[src/rtl/kronos_branch_seq.sv]
// Multi-cycle branch comparator. Operands are compared CHUNK bits per
// cycle from the most significant slice down. The walk stops at the first
// slice that differs, so the latency depends on the data.
//
// state | meaning
// ------+-----------------------------------------------------------------
// IDLE  | ready for a request; operands and op are latched on req_valid
// CMP   | comparing slice idx_q; leaves on the first difference or at idx 0
// DONE  | result/branch presented with resp_valid until resp_ready or flush
module kronos_branch_seq #(
    parameter int XLEN  = 32,
    parameter int CHUNK = 8
) (
    input  logic            clk,
    input  logic            rstz,
    input  logic            flush,
    input  logic            req_valid,
    output logic            req_ready,
    input  logic [2:0]      op,
    input  logic [XLEN-1:0] rs1,
    input  logic [XLEN-1:0] rs2,
    output logic            resp_valid,
    input  logic            resp_ready,
    output logic            branch,
    output logic [1:0]      result
);

    localparam int NCHUNK = XLEN / CHUNK;
    localparam int IW     = (NCHUNK > 1) ? $clog2(NCHUNK) : 1;
    localparam logic [IW-1:0] IDX_TOP = IW'(NCHUNK - 1);

    localparam logic [1:0] RES_EQ = 2'b00;
    localparam logic [1:0] RES_LT = 2'b01;
    localparam logic [1:0] RES_GT = 2'b10;

    typedef enum logic [1:0] {
        IDLE = 2'd0,
        CMP  = 2'd1,
        DONE = 2'd2
    } state_t;

    state_t            state_q, state_d;
    logic [IW-1:0]     idx_q, idx_d;
    logic [2:0]        op_q, op_d;
    logic [XLEN-1:0]   rs1_q, rs1_d;
    logic [XLEN-1:0]   rs2_q, rs2_d;
    logic [1:0]        result_q, result_d;
    logic              branch_q, branch_d;

    logic [CHUNK-1:0]  sl_a, sl_b;

    // Branch decision from funct3 and the final relation; 010/011 fall
    // into the default arm and behave as a less-than branch.
    function automatic logic taken(input logic [2:0] f3, input logic [1:0] rel);
        case (f3)
            3'b000:         taken = (rel == RES_EQ);
            3'b001:         taken = (rel != RES_EQ);
            3'b101, 3'b111: taken = (rel != RES_LT);
            default:        taken = (rel == RES_LT);
        endcase
    endfunction

    // Select the current slice; for signed ops flip the sign bit of the top
    // slice so an unsigned compare orders two's-complement values correctly.
    always_comb begin
        sl_a = '0;
        sl_b = '0;
        for (int i = 0; i < NCHUNK; i++) begin
            if (idx_q == IW'(i)) begin
                sl_a = rs1_q[i*CHUNK +: CHUNK];
                sl_b = rs2_q[i*CHUNK +: CHUNK];
            end
        end
        if (!op_q[1] && (idx_q == IDX_TOP)) begin
            sl_a[CHUNK-1] = ~sl_a[CHUNK-1];
            sl_b[CHUNK-1] = ~sl_b[CHUNK-1];
        end
    end

    // Next-state logic; result/branch only change on the entry into DONE.
    always_comb begin
        state_d  = state_q;
        idx_d    = idx_q;
        op_d     = op_q;
        rs1_d    = rs1_q;
        rs2_d    = rs2_q;
        result_d = result_q;
        branch_d = branch_q;
        case (state_q)
            IDLE: begin
                if (!flush && req_valid) begin
                    op_d    = op;
                    rs1_d   = rs1;
                    rs2_d   = rs2;
                    idx_d   = IDX_TOP;
                    state_d = CMP;
                end
            end
            CMP: begin
                if (flush) begin
                    idx_d   = IDX_TOP;
                    state_d = IDLE;
                end else if (sl_a < sl_b) begin
                    result_d = RES_LT;
                    branch_d = taken(op_q, RES_LT);
                    state_d  = DONE;
                end else if (sl_a > sl_b) begin
                    result_d = RES_GT;
                    branch_d = taken(op_q, RES_GT);
                    state_d  = DONE;
                end else if (idx_q == '0) begin
                    result_d = RES_EQ;
                    branch_d = taken(op_q, RES_EQ);
                    state_d  = DONE;
                end else begin
                    idx_d = idx_q - IW'(1);
                end
            end
            DONE: begin
                if (flush || resp_ready) begin
                    idx_d   = IDX_TOP;
                    state_d = IDLE;
                end
            end
            default: begin
                idx_d   = IDX_TOP;
                state_d = IDLE;
            end
        endcase
    end

    // State and datapath registers.
    always_ff @(posedge clk or negedge rstz) begin
        if (!rstz) begin
            state_q  <= IDLE;
            idx_q    <= IDX_TOP;
            op_q     <= '0;
            rs1_q    <= '0;
            rs2_q    <= '0;
            result_q <= RES_EQ;
            branch_q <= 1'b0;
        end else begin
            state_q  <= state_d;
            idx_q    <= idx_d;
            op_q     <= op_d;
            rs1_q    <= rs1_d;
            rs2_q    <= rs2_d;
            result_q <= result_d;
            branch_q <= branch_d;
        end
    end

    assign req_ready  = (state_q == IDLE);
    assign resp_valid = (state_q == DONE);
    assign result     = result_q;
    assign branch     = branch_q;

endmodule
[config.mk]
export PLATFORM = asap7
export DESIGN_NAME = kronos_branch_seq
export DESIGN_NICKNAME = d
export VERILOG_FILES = /design/src/rtl/kronos_branch_seq.sv
export SDC_FILE = /design/constraint.sdc
export NUM_CORES = 1
export LEC_CHECK = 0
export ABC_CLOCK_PERIOD_IN_PS = 336
export BUFFER_PORTS_ARGS = -buffer_cell BUFx2_ASAP7_75t_R
export CORE_MARGIN = 2
export CORE_UTILIZATION = 40
export CORNER = TC
export CTS_BUF_LIST = BUFx16f_ASAP7_75t_R
export DETAILED_ROUTE_END_ITERATION = 12
export SLEW_MARGIN = 20
export SYNTH_ARGS = -nofsm -noshare
export SYNTH_HDL_FRONTEND = slang
export SYNTH_SLANG_ARGS = --single-unit
export TNS_END_PERCENT = 30
[constraint.sdc]
# times in ps, capacitances in fF
create_clock -name clk -period 336 [get_ports clk]
set_input_delay 0 -clock clk [delete_from_list [all_inputs] [get_ports clk]]
set_output_delay 0 -clock clk [all_outputs]
set_load 1 [all_outputs]
# --- Word level (Yosys, flattened, before mapping) ---
# Index checks and enable logic that the tools add are counted.
word_totals:
  out_inout_bits: 5
  register_bits: 74
  input_bits: 72
  elab_cells: 75
classes:
  bitwise_logic: 3
  n_reduce_logical: 15
  n_addsub: 1
  mux: 33
  n_lt_le_gt_ge: 2
  n_eq_ne: 14
ops:
  columns: ["cell", "count"]
  rows:
  - ["two-way mux 8 bit", 8]
  - ["two-way mux 2 bit", 15]
  - ["one-hot mux 2 bit (3 select lines)", 2]
  - ["inequality test 3 bit, second input constant", 3]
  - ["> comparator 8 bit", 1]
  - ["< comparator 8 bit", 1]
  - ["two-way mux 1 bit", 8]
  - ["== test 2 bit, second input constant", 3]
  - ["== test 3 bit, second input constant", 2]
  - ["AND reduction 3 bit", 2]
  - ["OR reduction 3 bit", 2]
  - ["inequality test 5 bit, second input constant", 1]
  - ["AND reduction 5 bit", 1]
  - ["== test 2 x 1 -> 1 bit, second input constant", 2]
  - ["zero test 2 bit", 2]
  - ["inequality test 2 x 1 -> 1 bit, second input constant", 2]
  - ["== test 3 x 1 -> 1 bit, second input constant", 1]
  - ["zero test 3 bit", 1]
  - ["NOT 1 bit", 3]
  - ["nonzero test 3 bit", 1]
  - ["logical AND 1 bit", 2]
  - ["zero test 1 bit", 2]
  - ["AND reduction 2 bit", 1]
  - ["subtractor 2 x 1 -> 2 bit, second input constant", 1]
  - ["logical OR 1 bit", 1]

# --- Longest topological paths before layout ---
logic_depth:
  ltp_word: 12
  ltp_mapped: 10

# --- Worst setup path after synthesis ---
# No wires, ideal clock.
synth_timing:
  path_kind: "reg-to-reg"
  startpoint: "reg idx_q[1]"
  endpoint: "reg branch_q (netlist: branch)"
  path_buffers: 2
  t_required_ps: 317.0
  synth_period_minus_slack_ps: 364.3
  arrival_time_ps: 345.4
  path_stages_with_launch: 11
  slack_ps: -28.3
  path_cell_list: "DFFASRHQNx1 BUFx6f INVx3 BUFx3 AO211x2 NAND2x1 OA211x2 OR4x1 AOI221x1 AND3x1 OA31x2"
synth_between:
  elab_chain_len: 10
  word_cells_on_any_way: 23
synth_rtl:
  columns: ["element", "line", "rtl"]
  rows:
  - ["start, declared", "43", "logic [IW-1:0] idx_q, idx_d;"]
  - ["start signal, assigned", "144", "idx_q <= idx_d;"]
  - ["zero test 2 bit", "69, 111", null]
  - ["two-way mux 8 bit (4 in series)", "69", "if (idx_q == IW'(i)) begin"]
  - ["NOT 1 bit, on equally long branches", "75, 76", null]
  - ["two-way mux 1 bit", "74", "if (!op_q[1] && (idx_q == IDX_TOP)) begin"]
  - ["< comparator 8 bit or > comparator 8 bit (tied branches)", "103, 107", null]
  - ["nonzero test 3 bit (no source line) or two-way mux 1 bit (tied branches)", null, null]
  - ["AND reduction 3 bit (no source line) or two-way mux 1 bit (tied branches)", null, null]
  - ["end signal, assigned", "149", "branch_q <= branch_d;"]
  - ["end, declared", "48", "logic branch_q, branch_d;"]
# Parallel ways exist; a longest one is shown, timed or not.
# A chain may end at the register's enable or synchronous reset.

# --- Worst setup path after layout ---
# Ends and elaborated chain as after synthesis.

==> impl_metrics.yaml <==
power:
  p_comb_share_pct: 30.9
  p_seq_share_pct: 36.5
  power_density_nw_per_um2: 10300
  ir_drop_mv: 3.27
  p_sw_share_pct: 29.7
  internal-power_mw: 0.636
  clkPwrFrac_pct: 32.7
  p_sw_mw: 0.269
  leakage_nw: 66.5
synth:
  synth_area_leader_cell: "DFFASRHQNx1"
  ys.flop_type: "DFFASRHQNx1"
  ys_top_cells_by_count: "76 x NOR2x1, 75 x AO21x1, 74 x DFFASRHQNx1, 29 x INVx1, 25 x OA211x2"
  synth_top_area_share_pct: 46.5
  yosys_warnings: 1
  synth-async-reset-ratio_pct: 100
  synth_area_um2: 60.4
  synth_cell_types: 37
  synth.most_common_cell: "NOR2x1"
  yosysSeqAreaShare_pct: 46.5
  synth_area_leaders: "DFFASRHQNx1 46%, NOR2x1 11%, AO21x1 11%"
  syn_inst: 410
  synth_seq_cells: 74
  syn_avg_cell_area_um2: 0.147
grt:
  grt_usage_pct: 6.56
  grt_max_degree: 136
  grt_pass1_vias: 4836
  overflow: 0
  grt_pass1_wl_um: 2270
finish:
  area_growth_syn_to_layout_pct: 45.0
  drive_gt1_share_pct: 46.6
  diodes: 0
  fin_util_pct: 60.4
  layout.nets: 799
  final_area_um2: 87.5
  instances_no_fill: 820
floorplanning:
  ioPinCount: 77
  die_y_um: 16.3
  start_util_pct: 41.6
  die-area_um2: 265
  rows: 44
  core_region_area_um2: 145
  die-width_um: 16.3
setup_path:
  worstReg2RegStart: "idx_q[1]"
  cp-start-kind: "flip-flop"
  crit_family: "compound AO/OA/AOI/OAI gates"
  end_kind: "flip-flop"
  critPathSlowestCell: "DFFASRHQNx1"
  slowest_delay_ps: 58
  r2r_slack_ps: -40
  cp.buffers_inverters: 2
  rr_worst_depth: 10
  crit_path_max_fanout: 13
  timing.critical_path.from: "idx_q[1]"
  path_cells: "BUFx6f, BUFx6f, AND2x2, AO211x2, OA211x2, AND4x1, OR4x1, AOI221x1, AND3x1, OA31x2"
  cpMostUsedCell: "BUFx6f"
  cp_data_arrival_time_ps: 405
  worst-setup-path-type: "flip-flop to flip-flop"
  cp.required_ps: 366
  rr_endpoint: "branch"
place:
  placed_area_um2: 73.9
  dp_hpwl_um: 991
  place_congestion: 0.549
  dp.cells: 663
  port_buffers: 76
sta:
  min_period_ps: 376
  rsz0062_at_grt: "true"
  setup_slack_ps: -39.5
  min_period_over_period_pct: 112
  hold_viol: 2
  clock-skew-final_ps: 5.81
  slew_headroom_pct: 37.0
  fmax_ghz: 2.66
  finalHoldWorstSlack_ps: -2.92
  setup_viol: 7
  maxSlewViolCount: 0
  tightest_slew_ps: 202
  timing.setup.tns_ps: -233
flow_run:
  cap_violations: 0
route:
  route.m4.wl_um: 98
  drtIter0Drc: 118
  num_vias: 4842
  m2Wirelength_um: 523
  ant_nets: 0
  wire_per_inst_um: 1.68
  wirelength_um: 1380
  avgViaCountPerCell: 5.90
  wl_m3_um: 679
  topRoutingLayerUsed: "M5"
  first_pass_iters: 4
  drc: 0
clock_network:
  htree_levels: 3
  cts_root_buf: "BUFx16f"
  clock_latency_ps: 50
  clkTransAtPathRegs_ps: 10
  cts_inserted_buffers: 9
  clockBufferDepth: 2
  cts_sinks: 74
  cts-resized-gates: 0
  cts_tree: "built"
run_status:
  outcome: "complete, but fails checks"
  violations: "negative hold slack, negative setup slack"
min_path:
  hold_path.class: "primary input to async pin"
## layout by cell type (no fill, tap or decap), types with 2 or more instances in the layout
cell type    count
AND2x2          16
AND3x1           7
AND4x1           3
AO211x2         10
AO21x1          75
AOI211x1         4
AOI21x1          2
BUFx16f          9
BUFx2          214
BUFx3           34
BUFx6f           9
DFFASRHQNx1     74
INVx1           33
INVx2            2
INVx3            3
NAND2x1         22
NOR2x1          76
OA211x2         25
OA21x2           3
OA221x2          2
OA31x2           2
OAI21x1          6
OAI22x1          3
OR2x2            6
OR3x1            4
OR4x1            2
TIEHIx1         74
XOR2x2           2
## per-layer routing
metal / vias to the layer above / track usage (%)
M7: - / 0
M6: 0 / 0
M5: 0 / 2.79
M4: 55 / 2.24
M3: 194 / 13.3
M2: 2639 / 13.6
M1: 1954 / -
## per-stage QoR
stage | setup slack [ps] | hold WS, ps | power, mW
2_1_floorplan | -21.7 | -26.7 | 0.517
3_3_place_gp | -35.3 | 24.6 | 0.583
6_report | -39.5 | -2.92 | 0.906
3_5_place_dp | -41.7 | 24.7 | 0.586
5_1_grt | -47.9 | 3.77 | 0.938
4_1_cts | -36.0 | -13.9 | 0.910
## area by class of cell
type	instances	area, µm²
repair buffers	258	20.3
flip-flops and latches	74	28.1
multi-input cells	279	28.7
inverters	31	1.40
clock inverters	7	0.379
clock buffers	9	2.89
tie cells	74	3.24
well taps	88	2.57
fillers	784	57.5
## power by group through the flow
| stage | registers (mW) | clock network [mW] | logic (mW) |
|---|---|---|---|
| after floorplan | 0.327 | 0 | 0.190 |
| final | 0.330 | 0.296 | 0.279 |
| after global routing | 0.334 | 0.310 | 0.295 |
| after global placement | 0.334 | 0 | 0.249 |
| after CTS | 0.331 | 0.300 | 0.279 |
| after detailed placement | 0.334 | 0 | 0.252 |
## sequential cells by signal, indices dropped and copies added (netlist names)
register / flops
rs1_q: 32
rs2_q: 32
op_q: 3
idx_q: 2
result: 2
state_q: 2
branch: 1
## worst reg2reg max path, stage by stage (launching register included)
cell	delay (ps)
DFFASRHQNx1	58
BUFx6f	28
BUFx6f	30
AND2x2	26
AO211x2	27
OA211x2	39
AND4x1	20
OR4x1	38
AOI221x1	31
AND3x1	31
OA31x2	29
## worst max-delay path by stage
stage / depth (start not counted) / endpoint / slack, ps
finish: 10 / branch / -40
global route: 11 / branch / -48
CTS: 10 / branch / -36
detailed placement: 10 / idx_q[0] / -42
global placement: 10 / idx_q[0] / -35
floorplan: 9 / branch / -22
## timing repair
action,4_1_cts,5_1_grt
hold buffers,137,1
pin swaps,0,2
hold endpoints to repair,103,35
setup endpoints to repair,7,7
setup buffers,2,1
## cells by family after synthesis
group / synth area share [%]
AO/OA/AOI/OAI: 26.4
XOR/XNOR: 0.797
buffers and inverters: 5.97
flip-flops: 46.5
other: 0.0725
AND/OR/NAND/NOR: 20.3
(Power assumes the default switching activity.)
